### src/rtl/sv32_ptw.sv
// Sv32 page-table walker fronted by a small fully-associative TLB.
// M-mode and bare-mode requests bypass translation entirely.
module sv32_ptw #(
    parameter int TLB_ENTRIES = 4,
    parameter int PTESIZE     = 4
) (
    input  logic        clk,
    input  logic        rst,
    input  logic        req_valid,
    output logic        req_ready,
    input  logic [31:0] req_vaddr,
    input  logic        req_store,
    input  logic        priv_m,
    input  logic [31:0] satp,
    input  logic        sfence,
    output logic        pte_en,
    output logic [31:0] pte_addr1,
    input  logic [31:0] pte_rdata1,
    output logic [31:0] pte_addr2,
    input  logic [31:0] pte_rdata2,
    output logic        resp_valid,
    input  logic        resp_ready,
    output logic [31:0] resp_paddr,
    output logic        page_fault
);

    localparam int IW = $clog2(TLB_ENTRIES);
    localparam logic [31:0] PTE_SZ = 32'(PTESIZE);

    typedef enum logic [2:0] {IDLE, LOOKUP, L1, L0, RESP} state_t;

    state_t                 state;
    logic [31:0]            vaddr_q;
    logic                   store_q;
    logic [19:0]            root_q;
    logic                   flushed_q;
    logic [IW-1:0]          ptr;
    logic [TLB_ENTRIES-1:0] tlb_v;
    logic [TLB_ENTRIES-1:0] tlb_sp;
    logic [TLB_ENTRIES-1:0] tlb_r;
    logic [TLB_ENTRIES-1:0] tlb_w;
    logic [TLB_ENTRIES-1:0] tlb_d;
    logic [19:0]            tlb_vpn [TLB_ENTRIES];
    logic [21:0]            tlb_ppn [TLB_ENTRIES];

    logic        hit;
    logic        h_sp;
    logic        h_r;
    logic        h_w;
    logic        h_d;
    logic [21:0] h_ppn;
    logic        hit_fault;
    logic [31:0] hit_paddr;
    logic        l1_ptr;
    logic        l1_fault;
    logic [31:0] l1_paddr;
    logic [31:0] l0_addr;
    logic        l0_fault;
    logic [31:0] l0_paddr;
    logic        fill_en;
    logic        fill_sp;
    logic [31:0] fill_pte;
    logic        unused_ok;

    function automatic logic perm_fault(input logic [31:0] pte,
                                        input logic        st);
        return !pte[6] || (st ? (!pte[2] || !pte[7]) : !pte[1]);
    endfunction

    assign req_ready = (state == IDLE);

    assign unused_ok = ^{satp[30:20], h_ppn[21:20],
                         pte_rdata1[31:30], pte_rdata1[9:8], pte_rdata1[5:4],
                         pte_rdata2[31:30], pte_rdata2[9:8], pte_rdata2[5:4]};

    always_comb begin
        hit   = 1'b0;
        h_sp  = 1'b0;
        h_r   = 1'b0;
        h_w   = 1'b0;
        h_d   = 1'b0;
        h_ppn = '0;
        // descending scan leaves the lowest matching index in place
        for (int i = TLB_ENTRIES - 1; i >= 0; i--) begin
            if (tlb_v[i] && (tlb_sp[i] ?
                    tlb_vpn[i][19:10] == vaddr_q[31:22] :
                    tlb_vpn[i] == vaddr_q[31:12])) begin
                hit   = 1'b1;
                h_sp  = tlb_sp[i];
                h_r   = tlb_r[i];
                h_w   = tlb_w[i];
                h_d   = tlb_d[i];
                h_ppn = tlb_ppn[i];
            end
        end
        hit_fault = store_q ? !(h_w && h_d) : !h_r;
        hit_paddr = h_sp ? {h_ppn[19:10], vaddr_q[21:0]}
                         : {h_ppn[19:0], vaddr_q[11:0]};

        l1_ptr   = !pte_rdata1[1] && !pte_rdata1[3];
        l1_fault = !pte_rdata1[0]
                || (!pte_rdata1[1] && pte_rdata1[2])
                || (!l1_ptr && (pte_rdata1[19:10] != 10'd0
                    || perm_fault(pte_rdata1, store_q)));
        l1_paddr = {pte_rdata1[29:20], vaddr_q[21:0]};
        l0_addr  = {pte_rdata1[29:10], 12'b0}
                 + {22'b0, vaddr_q[21:12]} * PTE_SZ;

        l0_fault = !pte_rdata2[0]
                || (!pte_rdata2[1] && pte_rdata2[2])
                || (!pte_rdata2[1] && !pte_rdata2[3])
                || perm_fault(pte_rdata2, store_q);
        l0_paddr = {pte_rdata2[29:10], vaddr_q[11:0]};

        fill_sp  = (state == L1);
        fill_pte = fill_sp ? pte_rdata1 : pte_rdata2;
        // a flush seen during this walk (or right now) suppresses its fill
        fill_en  = !sfence && !flushed_q
                && ((state == L1 && !l1_fault && !l1_ptr)
                 || (state == L0 && !l0_fault));
    end

    always_ff @(posedge clk) begin
        if (rst) begin
            state      <= IDLE;
            vaddr_q    <= '0;
            store_q    <= 1'b0;
            root_q     <= '0;
            flushed_q  <= 1'b0;
            ptr        <= '0;
            tlb_v      <= '0;
            resp_valid <= 1'b0;
            resp_paddr <= '0;
            page_fault <= 1'b0;
            pte_en     <= 1'b0;
            pte_addr1  <= '0;
            pte_addr2  <= '0;
        end else begin
            unique case (state)
                IDLE: begin
                    if (req_valid) begin
                        vaddr_q   <= req_vaddr;
                        store_q   <= req_store;
                        root_q    <= satp[19:0];
                        flushed_q <= 1'b0;
                        if (priv_m || !satp[31]) begin
                            state      <= RESP;
                            resp_valid <= 1'b1;
                            resp_paddr <= req_vaddr;
                            page_fault <= 1'b0;
                        end else begin
                            state <= LOOKUP;
                        end
                    end
                end
                LOOKUP: begin
                    if (hit) begin
                        state      <= RESP;
                        resp_valid <= 1'b1;
                        resp_paddr <= hit_fault ? 32'd0 : hit_paddr;
                        page_fault <= hit_fault;
                    end else begin
                        state     <= L1;
                        pte_en    <= 1'b1;
                        pte_addr1 <= {root_q, 12'b0}
                                   + {22'b0, vaddr_q[31:22]} * PTE_SZ;
                    end
                end
                L1: begin
                    pte_addr1 <= '0;
                    if (!l1_fault && l1_ptr) begin
                        state     <= L0;
                        pte_addr2 <= l0_addr;
                    end else begin
                        state      <= RESP;
                        pte_en     <= 1'b0;
                        resp_valid <= 1'b1;
                        resp_paddr <= l1_fault ? 32'd0 : l1_paddr;
                        page_fault <= l1_fault;
                    end
                end
                L0: begin
                    state      <= RESP;
                    pte_en     <= 1'b0;
                    pte_addr2  <= '0;
                    resp_valid <= 1'b1;
                    resp_paddr <= l0_fault ? 32'd0 : l0_paddr;
                    page_fault <= l0_fault;
                end
                RESP: begin
                    if (resp_ready) begin
                        state      <= IDLE;
                        resp_valid <= 1'b0;
                        resp_paddr <= '0;
                        page_fault <= 1'b0;
                    end
                end
                default: state <= IDLE;
            endcase

            if (fill_en) begin
                tlb_v[ptr]   <= 1'b1;
                tlb_sp[ptr]  <= fill_sp;
                tlb_r[ptr]   <= fill_pte[1];
                tlb_w[ptr]   <= fill_pte[2];
                tlb_d[ptr]   <= fill_pte[7];
                tlb_vpn[ptr] <= vaddr_q[31:12];
                tlb_ppn[ptr] <= fill_pte[31:10];
                ptr          <= ptr + 1'b1;
            end

            if (sfence) begin
                tlb_v <= '0;
                if (state != IDLE) flushed_q <= 1'b1;
            end
        end
    end

endmodule

### config.mk
export PLATFORM = ihp-sg13g2
export DESIGN_NAME = sv32_ptw
export DESIGN_NICKNAME = d
export VERILOG_FILES = /design/src/rtl/sv32_ptw.sv
export SDC_FILE = /design/constraint.sdc
export NUM_CORES = 1
export LEC_CHECK = 0
export ABC_AREA = 0
export BUFFER_PORTS_ARGS = -buffer_cell sg13g2_buf_2
export CORE_ASPECT_RATIO = 0.7
export CORE_MARGIN = 35
export CORE_UTILIZATION = 59
export CTS_BUF_LIST = sg13g2_buf_4
export CTS_CLUSTER_SIZE = 5
export DETAILED_ROUTE_END_ITERATION = 8
export PLACE_DENSITY_LB_ADDON = 0.08
export SLEW_MARGIN = 20
export SYNTH_ARGS = -nofsm -noshare
export SYNTH_HDL_FRONTEND = slang
export SYNTH_SLANG_ARGS = --single-unit
export TNS_END_PERCENT = 1
### constraint.sdc
create_clock -name clk -period 2.4 [get_ports clk]
set_input_delay 0.48 -clock clk [delete_from_list [all_inputs] [get_ports clk]]
set_output_delay 0.48 -clock clk [all_outputs]
set_load 0.02 [all_outputs]
==> results of run 1 <==
-- cell type report --
type | count | area share
clock buffer | 97 | 0.03903
clock inverter | 1 | 0.0001509
inverter | 50 | 0.007545
multi-input combinational | 1174 | 0.3231
sequential | 334 | 0.4536
tie | 338 | 0.06800
timing repair buffer | 448 | 0.1086
-- logic make-up (layout without fill, tap and decap cells) --
kind of cell	Yosys count	count (layout)	synth area share
mux	61	61	0.03722
compound gates	449	449	0.1495
simple gates	581	581	0.1639
other cells	2	338	0.0004881
xor+xnor	83	83	0.04051
buf+inv	209	596	0.05821
flops	334	334	0.5502
-- power by group --
group / internal [mW] / switching (mW)
clock network: 1.47 / 1.39
logic: 0.326 / 0.625
registers: 7.72 / 0.0841
total: 9.52 / 2.10
-- state kept, by name, indices dropped and copies added (netlist names), 20 cells and up --
register / count
root_q: 20
tlb_ppn: 80
pte_addr1: 30
tlb_vpn: 80
vaddr_q: 32
resp_paddr: 32
pte_addr2: 30
-- critical path, cell delays in order, from the launching register on --
cell	delay [ps]
dfrbpq_1	300
buf_1	140
xor2_1	70
nor4_1	130
nand4_1	340
a21oi_1	280
or4_1	190
nand3_1	120
buf_2	170
buf_1	110
a221oi_1	190
a21o_1	110
-- metal layers --
metal,vias up,part of all wire,global-route usage
Metal3,417,0.47,0.1845
Metal1,7285,-,-
Metal5,-,0.0020,0
Metal2,6648,0.49,0.2371
Metal4,14,0.038,0.005542
-- synthesized netlist by cell type (all sizes together) (20+ instances only) --
| cell type | n | area, µm² |
|---|---|---|
| nand4 | 20 | 217.7 |
| mux2 | 61 | 1107 |
| a22oi | 66 | 716.0 |
| nand3 | 62 | 562.5 |
| nor2b | 24 | 217.7 |
| nand2 | 266 | 1931 |
| xnor2 | 23 | 333.8 |
| nor2 | 104 | 754.8 |
| o21ai | 121 | 1098 |
| and2 | 27 | 244.9 |
| xor2 | 60 | 870.9 |
| buf | 159 | 1459 |
| inv | 50 | 272.2 |
| a221oi | 35 | 508.0 |
| dfrbpq | 334 | 16360 |
| a21oi | 211 | 1920 |
-- worst paths after layout --
check / from / to / slack [ps] / cells after the start
setup / recovery: vaddr_q[19]$_SDFFE_PP0P_ / resp_paddr[13]$_SDFFE_PP0P_ / 120 / 11
hold / removal: satp[12] / root_q[12]$_SDFFE_PP0P_ / 210 / 3
setup reg to reg: vaddr_q[19]$_SDFFE_PP0P_ / resp_paddr[13]$_SDFFE_PP0P_ / 120 / 11
hold reg to reg: tlb_ppn[1][9]$_DFFE_PP_ / tlb_ppn[1][9]$_DFFE_PP_ / 280 / 2
-- repair_timing --
item                                    in CTS  in global routing
setup buffers                                0                  4
resized for setup                            0                  4
endpoints found under the setup margin       0                 43
-- metrics by stage --
stage                       util  std cells
after global routing      0.7423       2442
after detailed placement  0.7121       2340
final                     0.7423       2442
after CTS                 0.7412       2438
after global placement    0.7120       2339
after floorplan                -       2055
==> summary.md, run 1 <==
| Metric | Value |
|---|---|
| Outcome | finished with violations |
| Failing checks | fanout limit |
| Worst-path clk slew | about 40 ps |
| Ant diodes | 0 |
| Synth cell types | 33 |
| Initial antenna violation count | 0 |
| CP Class | reg2reg |
| P per Cell Area | roughly 320 nW/µm² |
| Worst path required time | approximately 2700 ps |
| Post-DP Area | between 30000 and 40000 µm² |
| Minimum clock period | roughly 2300 ps |
| Clk_skew | 27.71 ps |
| First-pass DRT Iterations | 4 |
| Fmax | approximately 440 MHz |
| Worst skew pair latency | 450 ps |
| CTS max path bufs | 3 |
| Max transition margin | 0.8352 |
| Vias in the first global route | 14640 |
| DRT iter0 DRCs | between 1000 and 1500 |
| Synth Instances | 1719 |
| CTS tree | done |
| Fin nets | between 2000 and 3000 |
| Die width | ~340 µm |
| Design Area, Final | between 30000 and 40000 µm² |
| Final WS setup | about 120 ps |
| Core region area | approximately 50000 µm² |
| Area grow syn2layout | 21.30% |
| Metal3 WL | around 34000 µm |
| Rows | 48 |
| Share of layout cells above drive strength 1 | 0.1470 |
| CP Capture Type | flip-flop |
| Tot Pwr | between 10 and 15 mW |
| First-pass GRT wire length | 106300 µm |
| Synth warnings | 1 |
| Drt total wl | just over 70000 µm |
| Most frequent cells in the layout | 334 x dfrbpq_1, 334 x tiehi, 266 x nand2_1 |
| Crit path DAT | roughly 2600 ps |
| Grt ovf | 0 |
| WL Metal4 | approximately 2700 µm |
| Maximum number of pins on one net before global-route repair | 17 |
| Post-synthesis sequential area ratio | 0.5502 |
| Synth Flop Type | dfrbpq_1 |
| Period utilisation layout | 0.9482 |
| Antenna-violating nets left | 0 |
| Worst-Margin Slew | approximately 410 ps |
| Metal2 Wirelength | 35600 µm |
| Htree depth | 4 |
| Critical Path Source Type | flip-flop |
| Slew Limit Fails | 0 |
| Max-fanout violation count | 1 |
| Tap cell count | 0 |
| Critical path peak fanout | 8 |
| Worst VDD drop | about 11000 µV |
| Post-Syn Area | 29740 µm² |
| Vias | around 14000 |
| CTS root buffer | buf_4 |
| Die area | ~87000 µm² |
| Setup Total Neg Slack | 0 ps |
| Min-delay worst type | in2reg |
| Syn_area_per_cell | ~17 µm² |
| Post-Place Setup Slack | about 50 ps |
| Final setup fails | 0 |
| Hold Buf Count CTS | 0 |
| MaxCap Viol Count | 0 |
| Final GP Congestion | between 0.5 and 0.6 |
| Residual DRC | 0 |
| Number of clock sinks | ~330 |
| Layout fillers | 2216 |
| Reg area | 16360 µm² |
| Vias per cell | ~6 |
| IO buf count | 206 |
| Routed WL per cell | ~30 µm |
| Hpwl dp | approximately 59000 µm |
| Initial core utilization | 0.6120 |
| Area taken by multi-input logic gates | approximately 12000 µm² |
| I/O Pins | 235 |
| Final Hold Viols | 0 |
| #FFs+latches synth | around 330 |
| WHS | 206.9 ps |
| Leak | slightly below 1000 nW |
| CTS buffer count | between 80 and 90 |
| All-layer global routing usage | 0.1055 |
| Die Y | between 200 and 300 µm |
No activity file was read; power rests on OpenSTA's default activity.
==> inputs of run 2 (changes only) <==
--- a/config.mk
+++ b/config.mk
@@ -13,7 +13,9 @@
 export CTS_BUF_LIST = sg13g2_buf_4
 export CTS_CLUSTER_SIZE = 5
 export DETAILED_ROUTE_END_ITERATION = 8
+export MAX_ROUTING_LAYER = Metal4
 export PLACE_DENSITY_LB_ADDON = 0.08
+export RECOVER_POWER = 50
 export SLEW_MARGIN = 20
 export SYNTH_ARGS = -nofsm -noshare
 export SYNTH_HDL_FRONTEND = slang
==> run 2 against run 1 <==
Effect of this change: the run still ends with fanout limit unresolved; worst hold slack got worse by 4.0 ps; cell area decreased by 0.93%; final cell count about the same; maximum frequency decreased by 2.1%; clock-buffer cell count unchanged; global-route usage increased by 4.0 points; non-clock buffer count decreased by 1; sequential cell count unchanged; clock skew decreased by 2.0 ps.
==> summary.md, run 2 (synthesized netlist as in run 1, its figures left out) <==
| Metric | Value |
|---|---|
| Most frequent cells in the layout | 334 x dfrbpq_1, 334 x tiehi, 306 x buf_1 |
| CTS tree | done |
| Critical path peak fanout | 6 |
| Post-Place Setup Slack | 49.58 ps |
| Final Hold Viols | 0 |
| Min-delay worst type | in2reg |
| Worst skew pair latency | 450 ps |
| Fin nets | ~2600 |
| All-layer global routing usage | 0.1455 |
| MaxCap Viol Count | 0 |
| Initial core utilization | 0.6120 |
| Post-DP Area | approximately 35000 µm² |
| First-pass GRT wire length | roughly 110000 µm |
| Die Y | around 260 µm |
| Maximum number of pins on one net before global-route repair | 17 |
| Number of clock sinks | approximately 330 |
| Vias | about 14000 |
| R2R Setup Slk | roughly 75 ps |
| Slew Limit Fails | 0 |
| CP Class | reg2reg |
| CTS buffer count | 84 |
| Minimum clock period | ~2300 ps |
| Final GP Congestion | approximately 0.67 |
| Grt ovf | 0 |
| Hpwl dp | between 50000 and 60000 µm |
| Htree depth | 4 |
| Failing checks | fanout limit |
| I/O Pins | 235 |
| Antenna-violating nets left | 0 |
| Crit path DAT | ~2700 ps |
| Core region area | between 40000 and 50000 µm² |
| First-pass DRT Iterations | 4 |
| Initial antenna violation count | 0 |
| Die area | roughly 87000 µm² |
| Share of layout cells above drive strength 1 | 0.09955 |
| Critical Path Source Type | flip-flop |
| Design Area, Final | 35740 µm² |
| CTS max path bufs | 3 |
| Final cell utilization of the core | 0.7354 |
| Worst-path clk slew | ~40 ps |
| Drt total wl | between 70000 and 80000 µm |
| Tap cell count | 0 |
| Outcome | finished with violations |
| IO buf count | 206 |
| Max-fanout violation count | 1 |
| CP Capture Type | flip-flop |
| Die width | around 340 µm |
| Inst Count DP | 2340 |
| Vias in the first global route | between 10000 and 15000 |
| P per Cell Area | approximately 320 nW/µm² |
| Layout fillers | about 2300 |
| Setup Total Neg Slack | 0 ps |
| Worst path required time | around 2700 ps |
| Worst-Margin Slew | roughly 420 ps |
| Worst VDD drop | about 11000 µV |
| Largest regs | tlb_ppn (80), tlb_vpn (80) |
| Area taken by multi-input logic gates | 11650 µm² |
| Final setup fails | 0 |
| Fmax | ~430 MHz |
| DRT iter0 DRCs | about 850 |
| Max transition margin | 0.8305 |
| Area grow syn2layout | 20.17% |
| Period utilisation layout | 0.9690 |
| Rows | between 40 and 50 |
| Routed WL per cell | about 30 µm |
| Final WS setup | roughly 75 ps |
| Vias per cell | just under 6 |
| Residual DRC | 0 |
| Leak | 963.8 nW |
| Clk_skew | 25.74 ps |
| Post-Layout Cell Count | 2441 |
| Reg area | 16360 µm² |
| Ant diodes | 0 |
| CTS root buffer | buf_4 |
run 2: final cells by class:
class,count,share of cell area
inverters,50,0.007615
multi-input cells,1174,0.3259
tie cells,338,0.06864
flip-flops and latches,334,0.4578
clock inverters,1,0.0001523
repair buffers,447,0.1004
clock buffers,97,0.03940
run 2: worst paths after layout:
kind,to,depth (start not counted),startpoint
setup / recovery,resp_paddr[15]$_SDFFE_PP0P_,11,vaddr_q[12]$_SDFFE_PP0P_
hold / removal,root_q[12]$_SDFFE_PP0P_,3,satp[12]
setup reg to reg,resp_paddr[15]$_SDFFE_PP0P_,11,vaddr_q[12]$_SDFFE_PP0P_
hold reg to reg,tlb_ppn[1][10]$_DFFE_PP_,2,tlb_ppn[1][10]$_DFFE_PP_
run 2: power by group:
group | internal [mW] | total [mW] | switching [mW]
clock network | 1.47 | 2.87 | 1.40
logic | 0.307 | 0.932 | 0.625
registers | 7.72 | 7.80 | 0.0830
total | 9.50 | 11.6 | 2.10
run 2: stage by stage:
stage / hold slack (ps) / power, mW
final: 202.9 / 11.60
after detailed placement: 275.8 / 8.812
after global placement: 270.7 / 8.790
after CTS: 178.7 / 11.58
after floorplan: 260.0 / 8.435
after global routing: 146.7 / 11.91
run 2: worst max-delay path, stage by stage (launching register included):
cell	delay, ps
dfrbpq_1	330
xor2_1	130
nor4_1	320
nand4_1	260
a21oi_2	220
buf_1	170
buf_1	150
buf_1	130
a221oi_1	60
or3_1	170
a22oi_1	120
a21o_1	140
run 2: timing repair:
item                                    in CTS  in global routing
endpoints found under the setup margin       0                 44
hold buffers                                 0                  0
setup buffers                                0                  3
gates resized for setup                      0                  4
run 2: layer usage:
layer | track usage | wire (µm) | vias up
Metal1 | - | - | 7280
Metal3 | 0.1847 | 33980 | 376
Metal4 | 0.006076 | 2399 | 0
Metal2 | 0.2360 | 35840 | 6640
Metal5 | - | 0 | -
==> inputs of run 3 (changes only) <==
--- a/config.mk
+++ b/config.mk
@@ -9,12 +9,11 @@
 export BUFFER_PORTS_ARGS = -buffer_cell sg13g2_buf_2
 export CORE_ASPECT_RATIO = 0.7
 export CORE_MARGIN = 35
-export CORE_UTILIZATION = 59
-export CTS_BUF_LIST = sg13g2_buf_4
+export CORE_UTILIZATION = 58
 export CTS_CLUSTER_SIZE = 5
 export DETAILED_ROUTE_END_ITERATION = 8
 export MAX_ROUTING_LAYER = Metal4
-export PLACE_DENSITY_LB_ADDON = 0.08
+export PLACE_DENSITY = 0.83
 export RECOVER_POWER = 50
 export SLEW_MARGIN = 20
 export SYNTH_ARGS = -nofsm -noshare
==> run 3 against run 2 <==
Effect of this change: the run still ends with fanout limit unresolved; wire length is 8.5% higher; die area up 1.3%; global-route usage rose by 0.80 points; maximum frequency up 2.2%; combinational power up 2.3%; critical path depth decreased by 1; power is 45% higher; cell area rose by 8.5%; via count grew 5.9%; sequential share of layout area shrank 3.6 points; critical path type unchanged.
==> summary.md, run 3 (synthesized netlist as in run 1, its figures left out) <==
| Metric | Value |
|---|---|
| CP bufs+invs | 3 |
| Residual DRC | 0 |
| Slew Limit Fails | 0 |
| R2r endpoint | resp_paddr[15]$_SDFFE_PP0P_ |
| Tap cell count | 0 |
| I/O Pins | approximately 240 |
| Reg2reg path depth | 10 |
| Drt total wl | ~80000 µm |
| Core region area | 50050 µm² |
| Critical Path Source Type | flip-flop |
| Worst path cell trace | buf_1, xnor2_1, nand3_1, or3_1, a21oi_1, buf_1, buf_1, or3_1, a22oi_1, a21o_1 |
| Worst VDD drop | ~9500 µV |
| WL Metal4 | between 4000 and 5000 µm |
| Vias | 15140 |
| Final WS setup | between 100 and 150 ps |
| P per Cell Area | between 400 and 500 nW/µm² |
| Worst-Margin Slew | between 400 and 500 ps |
| All-layer global routing usage | 0.1535 |
| Max-fanout violation count | 1 |
| Die Y | between 200 and 300 µm |
| RSZ-0062 raised after global routing | no |
| Die area | 88380 µm² |
| Hold EP | root_q[19]$_SDFFE_PP0P_ |
| Min-delay worst type | in2reg |
| First-pass DRT Iterations | 5 |
| R2R Setup Slk | roughly 130 ps |
| Routed WL per cell | about 32 µm |
| DRT iter0 DRCs | ~1200 |
| Htree depth | 4 |
| CTS root buffer | buf_8 |
| Vias in the first global route | around 15000 |
| Final Hold Viols | 0 |
| Antenna-violating nets left | 0 |
| Inst Count DP | 2345 |
| Final setup fails | 0 |
| Metal3 WL | 35010 µm |
| CP Capture Type | flip-flop |
| MaxCap Viol Count | 0 |
| Hold Startpoint | satp[19] |
| Crit-path slowest cell | dfrbpq_1 |
| Hpwl dp | roughly 58000 µm |
| Die width | between 300 and 400 µm |
| Critical path's top delay family | buffers and inverters |
| CP Class | reg2reg |
| Hold Path Cell Cnt | 3 |
| Grt ovf | 0 |
| Leak | 1026 nW |
| Fin nets | between 2000 and 3000 |
| Hold Buf Count CTS | 0 |
| Worst skew pair latency | about 410 ps |
| Rows | just under 50 |
| Post-Layout Cell Count | about 2400 |
| Crit path DAT | 2560 ps |
| Area grow syn2layout | 30.38% |
| Initial antenna violation count | 0 |
| Fmax | about 440 MHz |
| Maximum number of pins on one net before global-route repair | 17 |
| CTS max path bufs | 3 |
| Most common cell on crit path | buf_1 |
| Most frequent cells in the layout | 334 x dfrbpq_1, 334 x tiehi, 305 x buf_1 |
| Minimum clock period | between 2000 and 2500 ps |
| Metal2 Wirelength | about 40000 µm |
| CTS tree | done |
| Clk_skew | around 15 ps |
| Worst path required time | between 2000 and 3000 ps |
| Outcome | finished with violations |
| Vias per cell | between 6 and 7 |
| Post-Place Setup Slack | -14.81 ps |
| Share of layout cells above drive strength 1 | 0.1010 |
| First-pass GRT wire length | approximately 120000 µm |
| Number of clock sinks | about 330 |
| Largest regs | tlb_ppn (80), tlb_vpn (80) |
| Final GP Congestion | 0.7149 |
| CP max stage delay | approximately 350 ps |
| Max transition margin | 0.8316 |
| Failing checks | fanout limit |
| Period utilisation layout | 0.9477 |
| Critical path peak fanout | 8 |
| Worst-path clk slew | roughly 20 ps |
| IO buf count | between 200 and 250 |
| Ant diodes | 0 |
| Worst reg2reg path startpoint | vaddr_q[26]$_SDFFE_PP0P_ |
| CTS buffer count | 84 |
| Initial core utilization | 0.5942 |
run 3: changes by cell type in the layout (fill, tap and decap cells not counted), sizes merged:
cell,previous run,this run
buf,544,548
run 3: layout make-up:
class,count,area (µm²)
inverters,50,272.2
flip-flops and latches,334,16360
clock inverters,1,5.443
tie cells,338,2453
repair buffers,451,3661
fillers,1885,11280
multi-input cells,1174,11640
clock buffers,97,4378
run 3: where the power goes:
| part | total, mW | internal (mW) | switching, mW |
|---|---|---|---|
| clock network | 8.05 | 5.82 | 2.23 |
| logic | 0.953 | 0.309 | 0.644 |
| registers | 7.85 | 7.75 | 0.0968 |
| total | 16.9 | 13.9 | 2.97 |
run 3: repair_timing:
item                                    in CTS  in global routing
pin swaps                                    0                  3
resized for setup                            1                  3
setup buffers                                0                  2
endpoints found under the setup margin       2                 25
run 3: worst max-delay path by stage:
stage	slack [ps]	end	startpoint	cells after the start
6_report	130	resp_paddr[15]$_SDFFE_PP0P_	vaddr_q[26]$_SDFFE_PP0P_	10
2_1_floorplan	620	tlb_ppn[2][10]$_DFFE_PP_	pte_rdata1[14]	10
3_5_place_dp	-10	pte_addr2[19]$_SDFFE_PP0P_	pte_rdata1[11]	12
4_1_cts	120	pte_addr1[18]$_SDFFE_PP0P_	vaddr_q[26]$_SDFFE_PP0P_	9
3_3_place_gp	70	pte_addr2[19]$_SDFFE_PP0P_	pte_rdata1[11]	12
5_1_grt	3	resp_paddr[29]$_SDFFE_PP0P_	vaddr_q[18]$_SDFFE_PP0P_	12
run 3: metal layers:
metal	share of wire	global-route usage	vias to the layer above
Metal5	0	-	-
Metal4	0.052	0.001494	0
Metal3	0.45	0.1808	734
Metal2	0.50	0.2718	7113
Metal1	-	-	7292
run 3: metrics by stage:
stage | util | TNS, ps | cell area (µm²) | hold WS [ps] | total power [mW]
floorplan | - | 0 | 32180 | 260.0 | 8.435
global placement | 0.6911 | 0 | 34590 | 272.1 | 8.780
detailed placement | 0.6911 | -19.22 | 34590 | 276.4 | 8.816
CTS | 0.7788 | 0 | 38980 | 217.6 | 16.81
global route | 0.7747 | 0 | 38780 | 213.3 | 17.14
finish | 0.7747 | 0 | 38780 | 253.0 | 16.85
run 3: worst min-delay path, delay by kind of cell:
| kind | cells | cell delay [ps] |
|---|---|---|
| AND/OR/NAND/NOR | 1 | 30 |
| buffers and inverters | 1 | 60 |
| AO/OA/AOI/OAI | 1 | 50 |
